<file path="src/rtl/router_pkg.sv">
// Shared types and constants for the router output-port reader.
package router_pkg;

  localparam int DATA_W   = 8;
  localparam int LEN_MSB  = 7;
  localparam int LEN_LSB  = 2;
  localparam int ADDR_MSB = 1;
  localparam int ADDR_LSB = 0;
  localparam int LEN_W    = LEN_MSB - LEN_LSB + 1;
  localparam int TIMEOUT  = 30;

  typedef enum logic [2:0] {
    IDLE,
    DELAY,
    RD_HDR,
    LATCH,
    RD_PLD,
    RD_PAR,
    CHECK
  } state_t;

endpackage

</file>
<file path="src/rtl/router_parity_acc.sv">
// Running XOR over header and payload bytes, compared against the received parity byte.
module router_parity_acc #(
  parameter int DW = 8
) (
  input  logic          clock,
  input  logic          resetn,
  input  logic          clr,
  input  logic          acc_en,
  input  logic [DW-1:0] din,
  input  logic [DW-1:0] cmp_byte,
  output logic          mismatch
);

  logic [DW-1:0] acc_q;
  logic [DW-1:0] acc_d;

  always_comb begin
    acc_d = acc_q;
    if (clr) begin
      acc_d = '0;
    end else if (acc_en) begin
      acc_d = acc_q ^ din;
    end
  end

  always_ff @(posedge clock) begin
    if (!resetn) begin
      acc_q <= '0;
    end else begin
      acc_q <= acc_d;
    end
  end

  assign mismatch = (cmp_byte != acc_q);

endmodule

</file>
<file path="src/rtl/router_out_reader.sv">
// Drains one router output FIFO a packet at a time and forwards it as a framed byte stream.
// Optional header address check enabled by defining READER_ADDR_CHECK_EN.
module router_out_reader
  import router_pkg::*;
#(
  parameter int DATA_W      = router_pkg::DATA_W,
  parameter int START_DELAY = 2,
  parameter int PORT_ID     = 0
) (
  input  logic              clock,
  input  logic              resetn,
  input  logic              vld_out,
  input  logic              soft_reset,
  input  logic [DATA_W-1:0] data_out,
  input  logic              pkt_ready,
  output logic              read_enb,
  output logic [DATA_W-1:0] pkt_data,
  output logic              pkt_valid,
  output logic              pkt_sop,
  output logic              pkt_eop,
  output logic              pkt_done,
  output logic              parity_err,
  output logic              abort,
  output logic              busy,
  output logic [7:0]        pkt_count
`ifdef READER_ADDR_CHECK_EN
  ,
  output logic              addr_err
`endif
);

  localparam logic [4:0] DLY_LAST = 5'(START_DELAY - 1);

  state_t           state_q, state_d;
  logic [4:0]       dly_q, dly_d;
  logic [LEN_W-1:0] rem_q, rem_d;
  logic             valid_q, valid_d;
  logic             sop_q, sop_d;
  logic             eop_q, eop_d;
  logic             done_q, done_d;
  logic             perr_q, perr_d;
  logic             abort_q, abort_d;
  logic [7:0]       count_q, count_d;
  logic             fire;
  logic             mismatch;
  logic             addr_ok;
  logic [LEN_W-1:0] hdr_len;

  assign hdr_len = data_out[LEN_MSB:LEN_LSB];
  assign fire = ((state_q == RD_HDR) || (state_q == RD_PLD) || (state_q == RD_PAR))
                && vld_out && pkt_ready && !soft_reset;

`ifdef READER_ADDR_CHECK_EN
  logic addr_bad_q, addr_bad_d;
  logic aerr_q, aerr_d;
  assign addr_ok = !addr_bad_q;
`else
  logic unused_port_id;
  assign unused_port_id = ^PORT_ID;
  assign addr_ok = 1'b1;
`endif

  always_comb begin
    state_d = state_q;
    dly_d   = dly_q;
    rem_d   = rem_q;
    valid_d = fire;
    sop_d   = fire && (state_q == RD_HDR);
    eop_d   = fire && (state_q == RD_PAR);
    done_d  = 1'b0;
    perr_d  = 1'b0;
    abort_d = 1'b0;
    count_d = count_q;
`ifdef READER_ADDR_CHECK_EN
    addr_bad_d = addr_bad_q;
    aerr_d     = 1'b0;
`endif
    // A flush wins over everything, including a packet finishing in CHECK.
    if (soft_reset && (state_q != IDLE)) begin
      state_d = IDLE;
      abort_d = 1'b1;
    end else begin
      unique case (state_q)
        IDLE: begin
`ifdef READER_ADDR_CHECK_EN
          addr_bad_d = 1'b0;
`endif
          if (vld_out) begin
            if (START_DELAY == 0) begin
              state_d = RD_HDR;
            end else begin
              state_d = DELAY;
              dly_d   = '0;
            end
          end
        end
        DELAY: begin
          if (dly_q == DLY_LAST) begin
            state_d = RD_HDR;
          end else begin
            dly_d = dly_q + 5'd1;
          end
        end
        RD_HDR: begin
          if (fire) state_d = LATCH;
        end
        LATCH: begin
          rem_d   = hdr_len;
          state_d = (hdr_len == '0) ? RD_PAR : RD_PLD;
`ifdef READER_ADDR_CHECK_EN
          if (data_out[ADDR_MSB:ADDR_LSB] != 2'(PORT_ID)) addr_bad_d = 1'b1;
`endif
        end
        RD_PLD: begin
          if (fire) begin
            rem_d = rem_q - LEN_W'(1);
            if (rem_q == LEN_W'(1)) state_d = RD_PAR;
          end
        end
        RD_PAR: begin
          if (fire) state_d = CHECK;
        end
        CHECK: begin
          state_d = IDLE;
          done_d  = 1'b1;
          perr_d  = mismatch;
`ifdef READER_ADDR_CHECK_EN
          aerr_d  = addr_bad_q;
`endif
          if (!mismatch && addr_ok) count_d = count_q + 8'd1;
        end
        default: state_d = IDLE;
      endcase
    end
  end

  always_ff @(posedge clock) begin
    if (!resetn) begin
      state_q <= IDLE;
      dly_q   <= '0;
      rem_q   <= '0;
      valid_q <= 1'b0;
      sop_q   <= 1'b0;
      eop_q   <= 1'b0;
      done_q  <= 1'b0;
      perr_q  <= 1'b0;
      abort_q <= 1'b0;
      count_q <= '0;
`ifdef READER_ADDR_CHECK_EN
      addr_bad_q <= 1'b0;
      aerr_q     <= 1'b0;
`endif
    end else begin
      state_q <= state_d;
      dly_q   <= dly_d;
      rem_q   <= rem_d;
      valid_q <= valid_d;
      sop_q   <= sop_d;
      eop_q   <= eop_d;
      done_q  <= done_d;
      perr_q  <= perr_d;
      abort_q <= abort_d;
      count_q <= count_d;
`ifdef READER_ADDR_CHECK_EN
      addr_bad_q <= addr_bad_d;
      aerr_q     <= aerr_d;
`endif
    end
  end

  // The FIFO presents read data one cycle after the strobe, so the beat is data_out itself.
  router_parity_acc #(.DW(DATA_W)) u_parity (
    .clock    (clock),
    .resetn   (resetn),
    .clr      (state_q == IDLE),
    .acc_en   (valid_q && !eop_q),
    .din      (data_out),
    .cmp_byte (data_out),
    .mismatch (mismatch)
  );

  assign read_enb   = fire;
  assign pkt_valid  = valid_q;
  assign pkt_data   = valid_q ? data_out : '0;
  assign pkt_sop    = sop_q;
  assign pkt_eop    = eop_q;
  assign pkt_done   = done_q;
  assign parity_err = perr_q;
  assign abort      = abort_q;
  assign busy       = (state_q != IDLE);
  assign pkt_count  = count_q;
`ifdef READER_ADDR_CHECK_EN
  assign addr_err   = aerr_q;
`endif

endmodule
</file>
<file path="config.mk">
export PLATFORM = asap7
export DESIGN_NAME = router_out_reader
export DESIGN_NICKNAME = d
export VERILOG_FILES = /design/src/rtl/router_pkg.sv /design/src/rtl/router_parity_acc.sv /design/src/rtl/router_out_reader.sv
export SDC_FILE = /design/constraint.sdc
export NUM_CORES = 1
export LEC_CHECK = 0
export ABC_AREA = 1
export BUFFER_PORTS_ARGS = -buffer_cell BUFx2_ASAP7_75t_R
export CELL_PAD_IN_SITES_DETAIL_PLACEMENT = 0
export CELL_PAD_IN_SITES_GLOBAL_PLACEMENT = 1
export CORE_ASPECT_RATIO = 0.75
export CORE_UTILIZATION = 38
export CORNER = TC
export CTS_BUF_LIST = BUFx2_ASAP7_75t_R BUFx4_ASAP7_75t_R BUFx8_ASAP7_75t_R
export DETAILED_ROUTE_END_ITERATION = 12
export GPL_TIMING_DRIVEN = 1
export PLACE_DENSITY_LB_ADDON = 0.08
export SLEW_MARGIN = 20
export SYNTH_ARGS = -nofsm -noshare
export SYNTH_HDL_FRONTEND = slang
export SYNTH_SLANG_ARGS = --single-unit
export TNS_END_PERCENT = 100
</file>
<file path="constraint.sdc">
# times in ps, capacitances in fF
create_clock -name clock -period 355 [get_ports clock]
set_input_delay 71 -clock clock [delete_from_list [all_inputs] [get_ports clock]]
set_output_delay 71 -clock clock [all_outputs]
set_load 2 [all_outputs]
</file>
After elaboration in Yosys (flattened, before gate mapping)
Cells that the tools add are included.

Reductions and logical operators: 23. Add/subtract/negate cells: 3. Bitwise gates (word level): 5. Mux-type cells: 16. Equality and inequality tests: 16.

Operators with widths (number): $mux 3 (6); $pmux 3 s6 (1); $ne 2x2->1 const B (6); $pmux 6 s2 (1); $mux 5 (2); $pmux 5 s2 (1); $eq 3x3->1 const B (3); $add 8x1->8 const B (1); $mux 8 (1); $ne 8x8->1 (1); $xor 8x8->8 (1); $logic_and 1x1->1 (7); $eq 3x2->1 const B (2); $eq 6x1->1 const B (1); $logic_not 6->1 (1); $mux 6 (1); $reduce_and 3->1 (2); $reduce_and 6->1 (1); $sub 6x1->6 const B (1); $add 5x1->5 const B (1); $eq 5x1->1 const B (1); $not 1->1 (4); $reduce_and 4->1 (1); $reduce_bool 2->1 (2); other kinds (9) (14).

Output and inout port bits: 24. Input bits: 13. Logic and storage cells: 74. Register bits after elaboration: 36.

Longest topological paths before layout
Gate-level depths: netlist of run 1.

Depth after elaboration: 8. Mapped depth: 8. Gate-level depth less buffers: 8.

Cells and area by module
Synthesis of run 1 repeated with hierarchy kept, for this count alone.

Cell total of the unflattened synthesis: 292. Area total of the unflattened synthesis: 34.759 µm².

Modules (own cells, without submodules): router_out_reader (cells each 233, area an instance 27.250 µm², sequential area each 8.165 µm², instances 1); router_parity_acc (cells each 59, area an instance 7.509 µm², sequential area each 2.333 µm², instances 1).

Least setup slack after synthesis of run 1
No wires, ideal clock.

Path type: flip-flop to output port. From: reg state_q[0]. To: out read_enb. Path slack: 89.7 ps. Data required time: 284.0 ps. Buffers on the path: 0. Data arrival time: 194.3 ps. Cell stages (with the launch flop): 6. Path through: DFFHQNx1 NAND2x2 NOR2x2 INVx1 NAND2x1 OA21x2.

Word-level cells in the longest chain between the ends: 6. Elaborated cells between the ends (all ways): 8. Those cells by class: eq/ne: 3; reduce/logical: 5.

Ends and longest elaborated chain: start: declaration (line router_out_reader.sv:34) `state_t state_q, state_d;`; start signal: assignment (line router_out_reader.sv:154) `state_q <= state_d;`; $eq 3x2->1 or $eq 3x3->1 (tied branches) (line router_out_reader.sv:50) `assign fire = ((state_q == RD_HDR) || (state_q == RD_PLD) || (state_q == RD_PAR))`; $logic_or 1x1->1 (line router_out_reader.sv:50); $logic_or 1x1->1 * (line router_out_reader.sv:50); $logic_and 1x1->1 * (3 in a row) (line router_out_reader.sv:51) `&& vld_out && pkt_ready && !soft_reset;`; end: declaration (line router_out_reader.sv:16) `output logic read_enb,`.

Mark *: on every way between the ends. The rest lies on a longest branch, timed or not.

Worst setup path after layout of run 1
Same ends and word-level chain as after synthesis.

==> run summary, run 1 <==
Status -> finished clean
DRC -> 0
Slew @ Worst Pin -> 146 ps
CP required -> 284 ps
Post-Synthesis Mean Instance Area -> 0.120 um^2
Final wirelength -> 626 um
Clk_skew -> 2.90 ps
End of the critical path -> read_enb
Hold Crit Class -> in -> reg
Path depth of the worst reg2reg path -> 7
Max incr delay on CP -> 75 ps
Unrepaired setup endpoints after global routing -> false
Final Cycle Share -> 96.5%
Final WS setup -> 12.4 ps
Iteration-0 DRC Markers -> 25
Routed via count -> 2,347
Worst Path Arrival -> 272 ps
Total grt overflow -> 0
Leak -> 36.8 nW
PortBufs -> 36
Endpoints failing setup -> 0
Number of diodes -> 0
Seq cells post-synth -> 36
Die area -> 135 um^2
Drt wl/cell -> 1.60 um
Num CTS Buffers -> 5
DR vias/cell -> 5.99
RR Endpoint -> rem_q[3]$_SDFFE_PN0P_
Synth cell types -> 27
Endpoint class of the critical path -> primary output
Clock sinks -> 36
R2r setup slk -> 64 ps
Syn nets -> 303
WS Path Type -> reg -> out
Initial core utilization -> 39.1%
Layout area overhead -> 14.6%
Core Rows -> 30
Core Box Area -> 89.2 um^2
Crit path buf inv count -> 2
Crit path max-delay family -> flip-flops
Cell Chain, Critical Path -> NAND2x2 > NOR2x2 > INVx1 > NAND2x1 > OA21x2 > BUFx2
Setup TNS -> 0 ps
Slew Viols, Final -> 0
PwrDens -> 9320 nW/um^2
Share of cells above drive strength 1 -> 32.5%
Final Util -> 44.9%
Startpoint types -> flop
FF-to-FF Start -> state_q[0]$_SDFFE_PP0P_
Worst hold margin -> 43.4 ps
GRT Total Usage -> 6.01%
Cell area after synthesis -> 34.9 um^2
Die width -> 13.1 um
Largest net degree at the start of global routing -> 17
NumNets Final -> 344
TritonRoute pass-1 iters -> 3
Place WS -> 49.7 ps
CP startpoint -> state_q[0]$_SDFFE_PP0P_
GPL Wtd Cong -> 0.540
TritonCTS clock tree -> built
DRT antenna net count -> 0
Slew margin rel. -> 54.5%
Number of global-route vias before repair -> 2,242
H-tree Lvls -> 2
Worst skew pair latency -> 56 ps
Ports -> 37
Synthesized instance count -> 290
Max IR drop VDD -> 3.34 mV
CTS root buf -> BUFx4
Max-cap viol count -> 0
Min-delay src -> soft_reset
Global-route wire length before repair -> 1.03 mm
Worst-path maximum fanout -> 5
Worst-path clk slew -> 21 ps
Longest Clk Path Bufs -> 2
DPL Wire Length -> 487 um
Fin crit period -> 343 ps
Slowest cell on the critical path -> DFFHQNx2
Die height -> 10.3 um
YS warnings -> 1
Crit path depth -> 6
Maximum clock rate -> 2.92 GHz
Final Hold Fails -> 0
Sequential area share after synthesis -> 30.1%
-- how the worst min path moves through the flow --
stage	endpoint	slack (ps)	cells after the start
after floorplan	u_parity.acc_q[1]$_SDFFE_PP0P_	55	1
after global placement	u_parity.acc_q[5]$_SDFFE_PP0P_	56	1
after detailed placement	u_parity.acc_q[1]$_SDFFE_PP0P_	56	1
after CTS	abort$_SDFF_PN0_	42	3
after global routing	abort$_SDFF_PN0_	42	3
final	abort$_SDFF_PN0_	43	3
-- per-layer routing --
| metal | wire length, um | part of all wire [%] | vias up | track usage (%) |
|---|---|---|---|---|
| M1 | - | - | 1005 | - |
| M2 | 291 | 46 | 1249 | 14.8 |
| M3 | 278 | 44 | 64 | 10.4 |
| M4 | 32 | 5.1 | 29 | 2.23 |
| M5 | 23 | 3.7 | 0 | 2.15 |
| M6 | 0 | 0 | 0 | 0 |
| M7 | 0 | 0 | - | 0 |
-- metrics by stage --
stage / power (mW) / instance area, um^2 / cells
3_5_place_dp: 0.293 / 38.9 / 381
4_1_cts: 0.372 / 39.7 / 389
2_1_floorplan: 0.274 / 34.9 / 290
6_report: 0.373 / 40.0 / 392
3_3_place_gp: 0.293 / 38.9 / 381
5_1_grt: 0.389 / 40.0 / 392
-- area by class of cell --
class | instances | area [um^2]
repair buffers | 42 | 3.15
inverters | 42 | 1.92
flip-flops and latches | 36 | 10.5
fillers | 492 | 49.2
clock buffers | 8 | 0.831
multi-input cells | 204 | 21.8
well taps | 60 | 1.75
-- kinds of logic (layout without fill, tap and decap cells) --
group / Yosys count / after routing / share of synthesized area (%)
AND/OR/NAND/NOR: 117 / 117 / 32.0
AO/OA/AOI/OAI: 70 / 70 / 22.7
XOR/XNOR: 17 / 17 / 7.81
buffers and inverters: 50 / 92 / 7.43
flip-flops: 36 / 36 / 30.1
-- repair_timing --
action | CTS | global route
cloned | 0 | 0
hold buffers | 0 | 0
gates resized for setup | 1 | 2
setup buffers | 0 | 3
endpoints found under the setup margin | 1 | 1
-- layout by cell type, fill, tap and decap left out --
master    count
NAND2x1      33
OR2x2         1
BUFx8         1
NOR3x2        1
NOR3x1        1
NOR2x2        2
INVx3         2
DFFHQNx2      3
BUFx2        38
OA21x2        7
BUFx3         6
OAI21x1      24
DFFHQNx1     33
AO21x1        9
AND2x2       15
XNOR2x2       9
OR3x1         8
XOR2x2        8
AOI21x1      23
NOR2x1       36
INVx1        38
NAND3x1       5
BUFx4         5
AND4x1        1
AOI211x1      2
OA211x2       5
AND3x1       11
NAND2x2       3
INVx2         2
-- synthesized netlist by cell type (all sizes together) --
cell type	count	area [um^2]
INV	42	1.92
NOR2	38	3.44
DFFHQN	36	10.5
NAND2	36	3.32
OAI21	24	2.80
AOI21	23	2.68
AND2	15	1.31
AND3	11	0.962
AO21	9	0.787
XNOR2	9	1.44
BUF	8	0.671
OR3	8	0.700
XOR2	8	1.28
OA21	7	0.714
NAND3	5	0.802
OA211	5	0.583
AOI211	2	0.350
NOR3	2	0.452
AND4	1	0.102
OR2	1	0.0875
-- sequential cells by signal, indices dropped and copies added (netlist names) --
name,count
pkt_valid,1
pkt_eop,1
abort,1
dly_q,5
parity_err,1
u_parity.acc_q,8
state_q,3
pkt_sop,1
pkt_count,8
pkt_done,1
rem_q,6
-- power by group --
| part | switching [mW] | leakage [nW] | internal (mW) |
|---|---|---|---|
| Sequential | 0.0108 | 8.05 | 0.133 |
| Combinational | 0.0924 | 27.8 | 0.0556 |
| Clock | 0.0406 | 0.972 | 0.0404 |
| Total | 0.144 | 36.8 | 0.229 |
-- worst reg2reg max path, stage delays in order (launching register included) --
cell	delay, ps
DFFHQNx2	75
NAND2x2	32
NOR2x2	21
BUFx3	36
OAI21x1	34
NOR2x2	33
AO21x1	36
AOI21x1	12
Power figures use the tool's default switching activity.
==> inputs of run 2 (changes only) <==
--- a/config.mk
+++ b/config.mk
@@ -10,7 +10,7 @@
 export CELL_PAD_IN_SITES_DETAIL_PLACEMENT = 0
 export CELL_PAD_IN_SITES_GLOBAL_PLACEMENT = 1
 export CORE_ASPECT_RATIO = 0.75
-export CORE_UTILIZATION = 38
+export CORE_UTILIZATION = 46
 export CORNER = TC
 export CTS_BUF_LIST = BUFx2_ASAP7_75t_R BUFx4_ASAP7_75t_R BUFx8_ASAP7_75t_R
 export DETAILED_ROUTE_END_ITERATION = 12
==> run 2 against run 1 <==
  * Clock power shrank 4.7%
  * Sequential cell count stayed put
  * Critical path depth is 1 lower
  * Die area decreased by 15%
  * First-iteration DRC count rose to 3.0 times the previous value
  * Global-route usage rose by 0.76 points
  * Cell area decreased by 0.33%
  * Sequential power is essentially flat
  * Maximum frequency about the same
  * Worst hold slack got worse by 0.56 ps
  * Cell count is 1.3% lower
  * Largest cell class unchanged
==> run summary, run 2 (synthesis results as in run 1) <==
Leak -> 36.9 nW
Dpl cell area -> 38.7 um^2
Endpoint class of the critical path -> primary output
Clk_skew -> 4.47 ps
Unrepaired setup endpoints after global routing -> false
Startpoint types -> flop
Worst-path clk slew -> 36 ps
Max-cap viol count -> 0
GPL Wtd Cong -> 0.538
Die width -> 12.1 um
Worst Path Arrival -> 272 ps
Core Box Area -> 72.8 um^2
M4 routed WL -> 45 um
Number of global-route vias before repair -> 2,232
Path depth of the worst reg2reg path -> 7
Max IR drop VDD -> 3.11 mV
Storage element area -> 10.5 um^2
PwrDens -> 9300 nW/um^2
Worst hold margin -> 42.8 ps
Largest net degree at the start of global routing -> 17
Top layer used by detailed routing -> M5
Longest Clk Path Bufs -> 2
Number of diodes -> 0
Core Rows -> 27
Num CTS Buffers -> 5
Total grt overflow -> 0
DRT antenna net count -> 0
Routed via count -> 2,390
Min-Delay Path Depth -> 3
Layout area overhead -> 14.2%
H-tree Lvls -> 2
Fin area -> 39.9 um^2
Global-route wire length before repair -> 996 um
Hold buffers post-CTS -> 0
DR vias/cell -> 6.18
Drt wl/cell -> 1.56 um
DRT M2 WL -> 268 um
Final Cycle Share -> 96.5%
Die area -> 115 um^2
DPL Wire Length -> 471 um
DRC -> 0
Clock sinks -> 36
Multi-input logic area -> 21.8 um^2
Most common cell after layout, fill and taps aside -> BUFx2
Endpoints failing setup -> 0
Die height -> 9.55 um
Hold Crit Class -> in -> reg
PortBufs -> 36
Fin crit period -> 343 ps
CP required -> 284 ps
Fillers -> 409
Slew Viols, Final -> 0
NumNets Final -> 345
Share of cells above drive strength 1 -> 32.7%
TritonRoute pass-1 iters -> 4
Slew margin rel. -> 54.5%
Ports -> 37
CTS root buf -> BUFx2
Worst-path maximum fanout -> 7
Iteration-0 DRC Markers -> 74
Setup TNS -> 0 ps
GRT Total Usage -> 6.77%
Final Hold Fails -> 0
WS Path Type -> reg -> out
M3 routed WL -> 269 um
TritonCTS clock tree -> built
Final wirelength -> 603 um
Initial core utilization -> 47.9%
Slew @ Worst Pin -> 146 ps
Worst skew pair latency -> 53 ps
Status -> finished clean
Most frequent cells in the layout -> BUFx2, INVx1, NOR2x1
Maximum clock rate -> 2.92 GHz
[run 2: cell types whose count changed in the layout (fill, tap and decap cells not counted)]
cell	delta
BUFx4	-5
BUFx2	+3
BUFx3	+1
BUFx8	+1
DFFHQNx1	+1
DFFHQNx2	-1
INVx1	-1
INVx2	+1
INVx3	+1
[run 2: final timing paths]
path                                                startpoint                             end  slack, ps
worst max register to register         state_q[1]$_SDFFE_PP0P_           rem_q[3]$_SDFFE_PN0P_         56
worst max-delay path                   state_q[2]$_SDFFE_PP0P_                        read_enb         12
worst min register to register  u_parity.acc_q[1]$_SDFFE_PP0P_  u_parity.acc_q[1]$_SDFFE_PP0P_         55
worst min-delay path                                soft_reset                abort$_SDFF_PN0_         43
[run 2: where the power goes]
part	leakage [nW]	switching, mW	internal (mW)
logic	28.0	0.0935	0.0568
clock network	0.895	0.0428	0.0343
registers	8.00	0.0106	0.133
total	36.9	0.147	0.224
[run 2: through the flow]
stage | utilization [%] | instances | total power [mW] | setup WS (ps)
finish | 54.8 | 387 | 0.371 | 12.3
global route | 54.8 | 387 | 0.384 | 2.29
CTS | 54.3 | 383 | 0.365 | 2.50
detailed placement | 53.2 | 375 | 0.292 | 52.4
global placement | 53.2 | 375 | 0.292 | 57.2
floorplan | - | 290 | 0.274 | 89.7
[run 2: critical path: stages, from the launching register on]
cell and delay, ps:
DFFHQNx1 88, INVx2 28, OR3x1 42, NAND2x1 13, OA21x2 24, BUFx2 21
[run 2: layout make-up]
cell class / instances / share of cell area (%)
inverter: 42 / 4.86
clock inverter: 1 / 0.183
tap: 54 / 3.95
sequential: 36 / 26.4
timing repair buffer: 43 / 8.11
clock buffer: 7 / 1.79
multi-input combinational: 204 / 54.7
[run 2: timing repair]
item                       4_1_cts  5_1_grt
setup buffers                    0        4
resized for setup                1        2
setup endpoints to repair        1        1
[run 2: per-layer routing]
layer	GRT usage (%)	up-vias
M1	-	1007
M2	16.9	1250
M3	12.0	105
M4	1.95	28
M5	2.10	0
M6	0	0
M7	0	-
==> inputs of run 3 (changes only) <==
--- a/config.mk
+++ b/config.mk
@@ -10,12 +10,14 @@
 export CELL_PAD_IN_SITES_DETAIL_PLACEMENT = 0
 export CELL_PAD_IN_SITES_GLOBAL_PLACEMENT = 1
 export CORE_ASPECT_RATIO = 0.75
+export CORE_MARGIN = 0.5
 export CORE_UTILIZATION = 46
 export CORNER = TC
 export CTS_BUF_LIST = BUFx2_ASAP7_75t_R BUFx4_ASAP7_75t_R BUFx8_ASAP7_75t_R
 export DETAILED_ROUTE_END_ITERATION = 12
 export GPL_TIMING_DRIVEN = 1
 export PLACE_DENSITY_LB_ADDON = 0.08
+export REMOVE_ABC_BUFFERS = 1
 export SLEW_MARGIN = 20
 export SYNTH_ARGS = -nofsm -noshare
 export SYNTH_HDL_FRONTEND = slang
==> run 3 against run 2 <==
  * Sequential share of layout area is 0.14 points higher
  * Largest power group unchanged
  * Utilization is 0.22 points lower
  * Highest routed layer unchanged
  * Largest cell class unchanged
  * Routed wire length is 5.1% lower
==> run summary, run 3 (synthesis results as in run 1) <==
Drt wl/cell -> 1.49 um
GRT Total Usage -> 8.14%
Core Rows -> 27
Initial core utilization -> 47.9%
Endpoint class of the critical path -> primary output
Routed via count -> 2,398
RR Endpoint -> rem_q[3]$_SDFFE_PN0P_
Clock sinks -> 36
Path depth of the worst reg2reg path -> 7
Global-route wire length before repair -> 964 um
Num CTS Buffers -> 5
Worst skew pair latency -> 53 ps
Max incr delay on CP -> 78 ps
Most frequent cells in the layout -> BUFx2, INVx1, NOR2x1
CP startpoint -> state_q[0]$_SDFFE_PP0P_
Layout area overhead -> 13.8%
Number of global-route vias before repair -> 2,187
End of the critical path -> read_enb
Status -> finished clean
Die width -> 11.1 um
TritonRoute pass-1 iters -> 4
Max IR drop VDD -> 3.52 mV
GPL Wtd Cong -> 0.523
Min-delay src -> soft_reset
Total grt overflow -> 0
Max-cap viol count -> 0
Slowest cell on the critical path -> DFFHQNx2
Fin crit period -> 334 ps
CP required -> 284 ps
Startpoint types -> flop
PortBufs -> 36
M3 routed WL -> 247 um
R2r setup slk -> 59 ps
Slew Viols, Final -> 0
Worst-path clk slew -> 35 ps
Number of diodes -> 0
Setup TNS -> 0 ps
DRT M2 WL -> 270 um
DRT antenna net count -> 0
FF-to-FF Start -> state_q[0]$_SDFFE_PP0P_
Largest net degree at the start of global routing -> 17
Core Box Area -> 72.8 um^2
Final Cycle Share -> 94.2%
TritonCTS clock tree -> built
Longest Clk Path Bufs -> 2
Unrepaired setup endpoints after global routing -> false
NumNets Final -> 343
Clk_skew -> 4.95 ps
H-tree Lvls -> 2
Slew margin rel. -> 55.9%
Most common cell after layout, fill and taps aside -> BUFx2
Slew @ Worst Pin -> 141 ps
PwrDens -> 9260 nW/um^2
Share of cells above drive strength 1 -> 32.6%
Die height -> 8.55 um
Worst hold margin -> 42.4 ps
M4 routed WL -> 39 um
Hold buffers post-CTS -> 0
Die area -> 94.5 um^2
Final wirelength -> 572 um
WS Path Type -> reg -> out
DRC -> 0
Iteration-0 DRC Markers -> 39
Final Hold Fails -> 0
Final Util -> 54.6%
Hold Crit Class -> in -> reg
DPL Wire Length -> 447 um
Cell Chain, Critical Path -> NAND2x2 > NOR2x2 > INVx2 > NAND2x1 > OA21x2 > BUFx2
Leak -> 36.5 nW
Worst Path Arrival -> 263 ps
DR vias/cell -> 6.23
Worst-path maximum fanout -> 5
CTS root buf -> BUFx2
Maximum clock rate -> 2.99 GHz
Ports -> 37
Endpoints failing setup -> 0
[run 3: worst min-delay path by stage]
| stage | end | slack, ps | cells after the start |
|---|---|---|---|
| 6_report | abort$_SDFF_PN0_ | 42 | 3 |
| 2_1_floorplan | u_parity.acc_q[1]$_SDFFE_PP0P_ | 55 | 1 |
| 3_5_place_dp | u_parity.acc_q[5]$_SDFFE_PP0P_ | 57 | 1 |
| 5_1_grt | abort$_SDFF_PN0_ | 38 | 3 |
| 3_3_place_gp | u_parity.acc_q[5]$_SDFFE_PP0P_ | 56 | 1 |
| 4_1_cts | abort$_SDFF_PN0_ | 40 | 3 |
[run 3: metrics by stage]
| stage | instances | power [mW] | cell area, um^2 | setup slack (ps) |
|---|---|---|---|---|
| 6_report | 385 | 0.368 | 39.7 | 20.7 |
| 5_1_grt | 385 | 0.381 | 39.7 | 7.73 |
| 4_1_cts | 382 | 0.364 | 39.4 | 0.770 |
| 3_5_place_dp | 374 | 0.291 | 38.6 | 50.8 |
| 3_3_place_gp | 374 | 0.291 | 38.6 | 55.1 |
| 2_1_floorplan | 282 | 0.270 | 34.2 | 62.5 |
[run 3: layer usage]
layer | up-vias | part of all wire [%] | global-route usage (%)
M1 | 1003 | - | -
M2 | 1265 | 47 | 20.3
M3 | 108 | 43 | 14.2
M4 | 22 | 6.8 | 3.02
M5 | 0 | 2.3 | 2.26
M6 | 0 | 0 | 0
M7 | - | 0 | 0
[run 3: what timing repair did]
item | in CTS | in global routing
setup endpoints to repair | 1 | 1
gates resized for setup | 2 | 2
setup buffers | 0 | 3
cloned | 0 | 0
[run 3: layout make-up]
cell class                 count  area, um^2
fill                         429        33.1
multi-input combinational    204        21.8
sequential                    36        10.5
timing repair buffer          41        3.06
inverter                      42        1.94
tap                           54        1.57
clock buffer                   7       0.714
clock inverter                 1      0.0729
[run 3: critical path: cells and delay by family (launching register included)]
family	cells	cell delay (ps)
AO/OA/AOI/OAI	1	26
flip-flops	1	78
AND/OR/NAND/NOR	3	64
buffers and inverters	2	41
[run 3: power by group]
| group | switching, mW | total [mW] | leakage, nW | internal (mW) |
|---|---|---|---|---|
| clock network | 0.0417 | 0.0760 | 0.895 | 0.0343 |
| logic | 0.0921 | 0.148 | 27.6 | 0.0563 |
| registers | 0.0106 | 0.144 | 8.05 | 0.133 |
| total | 0.144 | 0.368 | 36.5 | 0.224 |
